==> config.mk <==
export PLATFORM = ihp-sg13g2
export DESIGN_NAME = cpu_run_ctrl
export DESIGN_NICKNAME = d
export VERILOG_FILES = /design/src/rtl/cpu_run_ctrl.sv
export SDC_FILE = /design/constraint.sdc
export NUM_CORES = 1
export LEC_CHECK = 0
export ABC_AREA = 1
export BUFFER_PORTS_ARGS = -buffer_cell sg13g2_buf_4
export CAP_MARGIN = 30
export CORE_AREA = 22 22 88 97
export CTS_CLUSTER_SIZE = 7
export DETAILED_ROUTE_END_ITERATION = 7
export DIE_AREA = 0 0 110 119
export GPL_TIMING_DRIVEN = 0
export PLACE_DENSITY = 0.85
export SLEW_MARGIN = 20
export SYNTH_ARGS = -nofsm -noshare
export SYNTH_HDL_FRONTEND = slang
export SYNTH_SLANG_ARGS = --single-unit
==> constraint.sdc <==
create_clock -name clk -period 1.32 [get_ports clk]
set_input_delay 0.132 -clock clk [delete_from_list [all_inputs] [get_ports clk]]
set_output_delay 0.132 -clock clk [all_outputs]
set_load 0.05 [all_outputs]
==> src/rtl/cpu_run_ctrl.sv <==
// Run-control sequencer for the 8-bit core: produces the core clock-enable for free-run,
// single-step, halt-button, halt-instruction and PC-breakpoint stops, and counts retired cycles.
module cpu_run_ctrl #(
  parameter logic [7:0] HALT_INST = 8'hFF
) (
  input  logic        clk,
  input  logic        reset,
  input  logic        run_btn,
  input  logic        step_btn,
  input  logic        halt_btn,
  input  logic        clr_cnt,
  input  logic        bp_en,
  input  logic [7:0]  bp_addr,
  input  logic [7:0]  pc,
  input  logic [7:0]  instruction,
  output logic        cpu_en,
  output logic [1:0]  state,
  output logic [1:0]  stop_cause,
  output logic        bp_hit,
  output logic [15:0] retired
);

  typedef enum logic [1:0] {
    StHalt  = 2'd0,
    StRun   = 2'd1,
    StStep  = 2'd2,
    StBreak = 2'd3
  } state_e;

  localparam logic [1:0] CauseNone = 2'd0;
  localparam logic [1:0] CauseBtn  = 2'd1;
  localparam logic [1:0] CauseInst = 2'd2;
  localparam logic [1:0] CauseBp   = 2'd3;

  state_e      state_q, state_d;
  logic [1:0]  cause_q, cause_d;
  logic        skip_q, skip_d;
  logic [15:0] retired_q, retired_d;

  logic is_halt_inst, bp_match, stop;

  assign is_halt_inst = (instruction == HALT_INST);
  // skip suppresses the breakpoint once so a resume can execute the breakpointed instruction
  assign bp_match     = bp_en && (pc == bp_addr) && !skip_q;
  assign stop         = halt_btn || is_halt_inst || bp_match;

  always_comb begin
    state_d = state_q;
    cause_d = cause_q;
    skip_d  = skip_q;
    cpu_en  = 1'b0;
    unique case (state_q)
      StHalt, StBreak: begin
        if (step_btn) begin
          state_d = StStep;
          skip_d  = 1'b1;
        end else if (run_btn) begin
          state_d = StRun;
          skip_d  = 1'b1;
        end
      end
      StRun: begin
        if (stop) begin
          if (halt_btn) begin
            cause_d = CauseBtn;
            state_d = StHalt;
          end else if (is_halt_inst) begin
            cause_d = CauseInst;
            state_d = StHalt;
          end else begin
            cause_d = CauseBp;
            state_d = StBreak;
          end
        end else begin
          cpu_en = 1'b1;
          skip_d = 1'b0;
        end
      end
      StStep: begin
        state_d = StHalt;
        skip_d  = 1'b0;
        if (is_halt_inst) begin
          cause_d = CauseInst;
        end else begin
          cpu_en = 1'b1;
        end
      end
      default: state_d = StHalt;
    endcase
  end

  always_comb begin
    retired_d = retired_q;
    if (clr_cnt) begin
      retired_d = 16'h0000;
    end else if (cpu_en) begin
      retired_d = retired_q + 16'd1;
    end
  end

  always_ff @(posedge clk or negedge reset) begin
    if (!reset) begin
      state_q   <= StHalt;
      cause_q   <= CauseNone;
      skip_q    <= 1'b0;
      retired_q <= 16'h0000;
    end else begin
      state_q   <= state_d;
      cause_q   <= cause_d;
      skip_q    <= skip_d;
      retired_q <= retired_d;
    end
  end

  assign state      = state_q;
  assign stop_cause = cause_q;
  assign bp_hit     = (state_q == StBreak);
  assign retired    = retired_q;

endmodule

==> impl_metrics.toml, run 1 <==
[die]
initial_core_util = 0.480
die_w_um = 110
core_area_um2 = 4720
fp.dieH_um = 119
fp.dieArea_um2 = 13100
rows = 19
well_tap_count = 0
io_pins = 53

[critical_path]
startpoint = "retired[7]$_DFFE_PN0P_"
arrival_ns = 1.27
critPathCaptureType = "flip-flop"
crit_required_ns = 1.39
worstPathMaxFanout = 4
start_kind = "flip-flop"
crit_type = "flip-flop to flip-flop"
timing.rr.start = "retired[7]$_DFFE_PN0P_"

[timing]
setup_viol = 0
fin_skew_ns = 0.00459
drv_slew = 0
hold_viol_final = 0
period_share = 0.909
worstMarginPinSlew_ns = 0.225
max_freq_ghz = 0.834
slew_headroom = 0.910
drv_fanout = 0
fin_crit_ns = 1.20
rsz0062_at_grt = "true"

[cts]
path_clk_slew_ns = 0.04
root_buffer = "buf_4"
tritoncts = "done"
cts-buffers-inserted = 5
clkSinkCount = 21
clock_latency_ns = 0.19
clock_path_buffers = 2
ctsHoldBuffers = 0
h-tree-depth = 2

[cells_and_area]
finalNetCount = 264
fin_util = 0.678
final_layout_size_suffix_gt1_frac = 0.321
fin_area_um2 = 3200
diodes = 0
fill_cells = 246
areaGrowthSynthToFinish_pct = 41.1

[worst_hold_path]
min_from = "halt_btn"
hp-class = "input pin to flip-flop"

[logic_synthesis]
yosys-top-cells-area = "dfrbpq_1, nor2_1, nand2_1"
syn_area_um2 = 2270
avgSynthCellArea_um2 = 13.8
seq_area_frac_synth = 0.454
syn_nets = 195
synth_top_area_frac = 0.454
ys_seq_elements = 21
synth_cell_types = 23
synthCells = 164
synth_top_area_cell = "dfrbpq_1"
synth_warnings = 1

[routing]
drt_iter0_markers = 53
vias_per_cell = 5.00
drc_errors = 0
routedWlPerCell_um = 20.4
num_vias = 1169
dr.pass1.iters = 4
ant_nets = 0
wl_mm = 4.76

[global_route]
grt_max_degree = 9
overflow = 0
grtUsageTotal = 0.0545
grt_pass1_wl_mm = 7.82
grt_pass1_vias = 1204
antenna_found_initial = 0

[placed_design]
place.gp.congestion = 0.497
io_buffers = 52
placed_area_um2 = 3070
dp_hpwl_mm = 3.99

[power]
p_leak_nw = 116
irDropWorstVdd_uv = 5260
power.density_nw_per_um2 = 632
power.total_mw = 2.02

[outcome]
outcome = "completed"

[flow_run]
maxCapViolCount = 0
area by class of cell:
class | instances | area (um^2) | share of cell area
buffer | 3 | 45.4 | 0.0142
clock buffer | 5 | 72.6 | 0.0227
clock inverter | 3 | 16.3 | 0.00510
inverter | 21 | 120 | 0.0374
multi-input combinational | 119 | 1080 | 0.338
sequential | 21 | 1030 | 0.323
timing repair buffer | 62 | 833 | 0.260
flip-flops by register name, indices dropped and copies added, names as in the netlist:
signal	cells
retired	16
skip_q	1
state	2
stop_cause	2
layout by cell type, fill, tap and decap left out, drive strengths merged:
cell / synthesis / layout
buf: 3 / 70
nor2: 26 / 26
nand2: 25 / 25
inv: 21 / 24
dfrbpq: 21 / 21
a21oi: 16 / 16
nor2b: 9 / 9
o21ai: 9 / 9
nor3: 9 / 9
nand3: 8 / 8
nand4: 4 / 4
nand2b: 4 / 4
xnor2: 3 / 3
xor2: 3 / 3
and3: 2 / 2
a22oi: 1 / 1
through the flow:
stage	setup WS, ns	cells	TNS, ns	hold slack, ns
global route	-0.00731	234	-0.0233	0.0927
global placement	0.0746	216	0	0.283
CTS	0.0108	230	0	0.0964
finish	0.121	234	0	0.102
floorplan	0.0823	164	0	0.204
detailed placement	0.00324	222	0	0.284
worst max-delay path, stage by stage (launching register included):
cell and delay (ns):
dfrbpq_1 0.21, nand3_1 0.11, nor2_1 0.08, nand4_1 0.12, buf_2 0.11, nor3_2 0.13, nand3_1 0.14, nand2b_2 0.05
nand4_1 0.09, nand2_1 0.05
worst paths after layout:
path	to	slack (ns)	depth (start not counted)
worst max-delay path	retired[15]$_DFFE_PN0P_	0.12	9
worst min-delay path	stop_cause[1]$_DFFE_PN0P_	0.10	2
worst max register to register	retired[15]$_DFFE_PN0P_	0.12	9
worst min register to register	skip_q$_DFFE_PN0P_	0.29	2
max in group asynchronous	stop_cause[1]$_DFFE_PN0P_	0.70	3
min in group asynchronous	retired[7]$_DFFE_PN0P_	0.32	2
synth_stat cells:
master,count
a21oi_1,16
a22oi_1,1
and3_1,2
buf_1,1
buf_4,1
buf_8,1
dfrbpq_1,21
inv_1,20
inv_4,1
nand2_1,22
nand2_2,3
nand2b_1,3
nand2b_2,1
nand3_1,8
nand4_1,4
nor2_1,24
nor2_2,2
nor2b_1,9
nor3_1,7
nor3_2,2
o21ai_1,9
xnor2_1,3
xor2_1,3
repair_timing:
item                                    CTS  global route
endpoints found under the setup margin    0            13
setup buffers                             0             4
resized for setup                         0             6
report_power, final:
group	switching (mW)	internal (mW)	total (mW)
sequential	0.0508	0.984	1.03
combinational	0.412	0.291	0.704
clock	0.137	0.146	0.284
cell families after synthesis:
| logic type | Yosys count | share of synthesized area |
|---|---|---|
| XOR/XNOR | 6 | 0.0384 |
| buffers and inverters | 24 | 0.0728 |
| AO/OA/AOI/OAI | 26 | 0.105 |
| AND/OR/NAND/NOR | 87 | 0.330 |
| flip-flops | 21 | 0.454 |
metal layers:
metal | global-route usage | wire length, um
Metal3 | 0.0731 | 1730
Metal5 | 0 | 0
Metal2 | 0.157 | 3000
Metal4 | 0 | 34
Power figures use the tool's default switching activity.
==> run 2: changes to the inputs <==
- SETUP_SLACK_MARGIN: unset -> 0.15
==> run 2 against run 1 <==
  * Flip-flop and latch count is the same
  * Non-clock buffer count rose by 17
  * Routed wire length rose by 20%
  * Global-route usage increased by 0.056 points
  * Worst hold slack got worse by 0.0070 ns
  * Critical path depth unchanged
  * Sequential power barely moved
  * Setup slack worse by 0.069 ns
  * Count of clock-buffer cells in the layout stayed put
  * Clock skew shrank 0.0022 ns
  * Highest routed layer unchanged
==> impl_metrics.toml, run 2 (same netlist as run 1, synthesis figures left out) <==
[timing]
drv_slew = 0
fin_setup_tns_ns = 0
worstMarginPinSlew_ns = 0.247
hold_viol_final = 0
setup_viol = 0
period_share = 0.961
drv_fanout = 0
setup_ws_ns = 0.0521
slew_headroom = 0.902
max_freq_ghz = 0.789
rsz0062_at_grt = "true"
fin_crit_ns = 1.27
fin_skew_ns = 0.00234

[cells_and_area]
finalNetCount = 281
final_common_cell = "buf_4"
areaGrowthSynthToFinish_pct = 55.4
fin_util = 0.746
largest_register_ffs = 16
diodes = 0
fill_cells = 212
layout_common_cells = "buf_4, inv_1, buf_1, nand2_1, nor2_1"
fin_area_um2 = 3520
final_layout_size_suffix_gt1_frac = 0.410
layoutNonFillerInstCount = 251

[routing]
wl_mm = 5.73
num_vias = 1320
drc_errors = 0
drt_iter0_markers = 63
vias_per_cell = 5.26
dr.pass1.iters = 4
routedWlPerCell_um = 22.8
ant_nets = 0

[cts]
clkSinkCount = 21
root_buffer = "buf_4"
clock_path_buffers = 2
path_clk_slew_ns = 0.04
cts-buffers-inserted = 5
ctsHoldBuffers = 0
tritoncts = "done"
h-tree-depth = 2
clock_latency_ns = 0.19

[placed_design]
dp.cells = 222
pre_cts_slack_ns = -0.0457
place.gp.congestion = 0.507
placed_area_um2 = 3080
io_buffers = 52
dp_hpwl_mm = 4.12

[die]
rows = 19
die_w_um = 110
core_area_um2 = 4720
fp.dieArea_um2 = 13100
io_pins = 53
initial_core_util = 0.480
well_tap_count = 0
fp.dieH_um = 119

[critical_path]
crit_type = "flip-flop to flip-flop"
r2r_cells = 9
timing.rr.start = "retired[3]$_DFFE_PN0P_"
critPathCaptureType = "flip-flop"
arrival_ns = 1.34
start_kind = "flip-flop"
worstPathMaxFanout = 3
crit_required_ns = 1.40
startpoint = "retired[3]$_DFFE_PN0P_"

[global_route]
antenna_found_initial = 0
grt_pass1_wl_mm = 7.92
grtUsageTotal = 0.0551
grt_pass1_vias = 1271
grt_max_degree = 9
overflow = 0

[worst_hold_path]
hp-class = "input pin to flip-flop"
min_path_cells = 2
min_from = "halt_btn"

[flow_run]
maxCapViolCount = 0

[power]
power.density_nw_per_um2 = 649
p_leak_nw = 105
irDropWorstVdd_uv = 6730

[outcome]
outcome = "completed"
-- run 2: cell count changes in the layout (fill, tap and decap cells not counted), sizes merged --
cell  previous run  this run
buf             70        87
-- run 2: final cells by class --
cell class,instances,area (um^2),area share
plain buffers,3,45.4,0.0129
clock buffers,5,72.6,0.0206
flip-flops and latches,21,1050,0.298
multi-input cells,119,1170,0.331
inverters,21,127,0.0360
repair buffers,79,1050,0.297
clock inverters,3,16.3,0.00463
-- run 2: final timing paths --
kind	slack, ns	end
worst max register to register	0.05	retired[7]$_DFFE_PN0P_
max in group asynchronous	0.67	retired[1]$_DFFE_PN0P_
min in group asynchronous	0.33	retired[5]$_DFFE_PN0P_
worst min register to register	0.31	stop_cause[1]$_DFFE_PN0P_
worst min-delay path	0.09	stop_cause[1]$_DFFE_PN0P_
worst max-delay path	0.05	retired[7]$_DFFE_PN0P_
-- run 2: worst max-delay path, cell delays in order (launching register included) --
cell	delay (ns)
dfrbpq_2	0.21
nand2_2	0.06
nor2_2	0.10
buf_1	0.10
nand2_1	0.08
nor2b_1	0.18
nand2_1	0.12
nor2_1	0.13
a21oi_2	0.08
nor2b_2	0.10
-- run 2: what timing repair did --
| item | 4_1_cts | 5_1_grt |
|---|---|---|
| endpoints found under the setup margin | 13 | 19 |
| resized for setup | 6 | 26 |
| pin swaps | 6 | 13 |
| setup buffers | 9 | 12 |
| hold endpoints to repair | 0 | 0 |
-- run 2: where the power goes --
part	internal (mW)	total, mW	switching, mW
Clock	0.146	0.293	0.146
Combinational	0.458	0.959	0.501
Sequential	0.988	1.03	0.0470
-- run 2: through the flow --
| step | power [mW] | hold slack (ns) |
|---|---|---|
| floorplan | 1.48 | 0.204 |
| global placement | 1.71 | 0.281 |
| detailed placement | 1.74 | 0.285 |
| CTS | 2.08 | 0.0917 |
| global route | 2.38 | 0.0827 |
| finish | 2.29 | 0.0945 |
-- run 2: layer usage --
layer | wire [um] | track usage
Metal2 | 3610 | 0.161
Metal3 | 1990 | 0.0721
Metal5 | 0 | 0
Metal4 | 126 | 0
==> run 3: changes to the inputs <==
- CORE_AREA: 22 22 88 97 -> 22 22 101 112
- DIE_AREA: 0 0 110 119 -> 0 0 123 134
- PLACE_DENSITY: 0.85 -> 0.63
==> run 3 against run 2 <==
  * Via count fell by 1.4%
  * Worst hold slack improved by 0.0077 ns
  * Setup slack got worse by 0.050 ns
  * Core utilization fell by 20 points
  * Largest cell class is now buffers
  * Die area rose by 26%
  * Maximum frequency fell by 3.8%
  * Power rose by 12%
  * Sequential share of layout area fell by 1.9 points
  * Clock skew barely moved
  * Count of clock-buffer cells in the layout did not move
==> impl_metrics.toml, run 3 (same netlist as run 1, synthesis figures left out) <==
[routing]
drc_errors = 0
drt_iter0_markers = 44
routedWlPerCell_um = 22.0
num_vias = 1301
ant_nets = 0
wl_mm = 5.69
dr.pass1.iters = 4
vias_per_cell = 5.02

[global_route]
overflow = 0
grt_pass1_wl_mm = 8.29
grtUsageTotal = 0.0463
grt_max_degree = 9
grt_pass1_vias = 1307
antenna_found_initial = 0

[cells_and_area]
fill_cells = 416
finalNetCount = 289
diodes = 0
final_layout_size_suffix_gt1_frac = 0.467
final_common_cell = "buf_4"
areaGrowthSynthToFinish_pct = 66.2
layout_common_cells = "buf_4, buf_1, inv_1, nand2_1, nor2_1"
largest_register_ffs = 16

[cts]
clkSinkCount = 21
h-tree-depth = 2
tritoncts = "done"
cts-buffers-inserted = 5
clock_latency_ns = 0.20
ctsHoldBuffers = 0
path_clk_slew_ns = 0.05
root_buffer = "buf_4"
clock_path_buffers = 2

[timing]
slew_headroom = 0.898
drv_fanout = 0
hold_ws_ns = 0.102
hold_viol_final = 0
period_share = 0.998
fin_skew_ns = 0.00265
drv_slew = 0
setup_viol = 0
worstMarginPinSlew_ns = 0.255
rsz0062_at_grt = "true"
fin_crit_ns = 1.32
max_freq_ghz = 0.759

[critical_path]
worstPathMaxFanout = 2
crit_top_cell = "buf_2"
cp_slowest_cell = "dfrbpq_1"
critPathCaptureType = "flip-flop"
cpPeakStageDelay_ns = 0.18
path_cells = "nor2b_1, nand4_1, nor2b_1, buf_1, buf_2, buf_2, buf_2, buf_2, buf_1, buf_2, a21oi_2, o21ai_1, nand2_1, o21ai_1"
arrival_ns = 1.39
crit_type = "flip-flop to flip-flop"
r2r_cells = 14
crit_required_ns = 1.39
start_kind = "flip-flop"

[die]
core_area_um2 = 6840
initial_core_util = 0.331
fp.dieArea_um2 = 16500
fp.dieH_um = 134
die_w_um = 123
well_tap_count = 0
io_pins = 53
rows = 23

[power]
power.total_mw = 2.56
power.density_nw_per_um2 = 680
irDropWorstVdd_uv = 6690
p_leak_nw = 217

[worst_hold_path]
hp-class = "input pin to flip-flop"
min_path_cells = 2

[placed_design]
dp_hpwl_mm = 4.18
io_buffers = 52
place.gp.congestion = 0.511

[outcome]
outcome = "completed"

[flow_run]
maxCapViolCount = 0
## run 3: worst max-delay path, delay by kind of cell (launching register included)
kind / cells / cell delay, ns
AOI/OAI and AO/OA: 3 / 0.20
DFF: 1 / 0.18
buffers and inverters: 7 / 0.49
and+or+nand+nor: 4 / 0.34
## run 3: cell type report
cell class	instances	area, um^2	area share
repair buffers	87	1240	0.330
multi-input cells	119	1220	0.322
clock buffers	5	72.6	0.0192
inverters	21	129	0.0342
plain buffers	3	45.4	0.0120
clock inverters	3	16.3	0.00433
flip-flops and latches	21	1050	0.278
## run 3: final timing paths
check                                            endpoint                   start  slack, ns
max in group asynchronous       stop_cause[1]$_DFFE_PN0P_                   reset       0.76
worst max-delay path                   skip_q$_DFFE_PN0P_      skip_q$_DFFE_PN0P_      0.002
worst min-delay path            stop_cause[1]$_DFFE_PN0P_                halt_btn       0.10
worst max register to register         skip_q$_DFFE_PN0P_      skip_q$_DFFE_PN0P_      0.002
min in group asynchronous         retired[14]$_DFFE_PN0P_                   reset       0.24
worst min register to register     retired[3]$_DFFE_PN0P_  retired[3]$_DFFE_PN0P_       0.30
## run 3: per-stage QoR
stage | setup TNS (ns) | std cells | instance area (um^2) | setup slack (ns) | utilization
6_report | 0 | 259 | 3770 | 0.00207 | 0.551
5_1_grt | -0.121 | 259 | 3770 | -0.0841 | 0.551
4_1_cts | 0 | 243 | 3330 | 0.0701 | 0.486
3_5_place_dp | -0.104 | 223 | 3090 | -0.0498 | 0.452
3_3_place_gp | 0 | 216 | 3040 | 0.126 | 0.444
2_1_floorplan | 0 | 164 | 2290 | 0.184 | -
## run 3: per-layer routing
layer	track usage	wire (um)	vias to the layer above
Metal3	0.0702	2290	15
Metal5	0	0	-
Metal2	0.122	3320	550
Metal1	-	-	736
Metal4	0	83	0
## run 3: timing repair
item / CTS / global route
setup endpoints to repair: 11 / 18
setup buffers: 12 / 16
resized for setup: 9 / 47
pin swaps: 2 / 15
## run 3: power by group
part           internal (mW)  total [mW]  switching [mW]
clock                  0.147       0.302           0.155
sequential             0.987        1.03          0.0449
combinational          0.678        1.23           0.551
total                   1.81        2.56           0.751
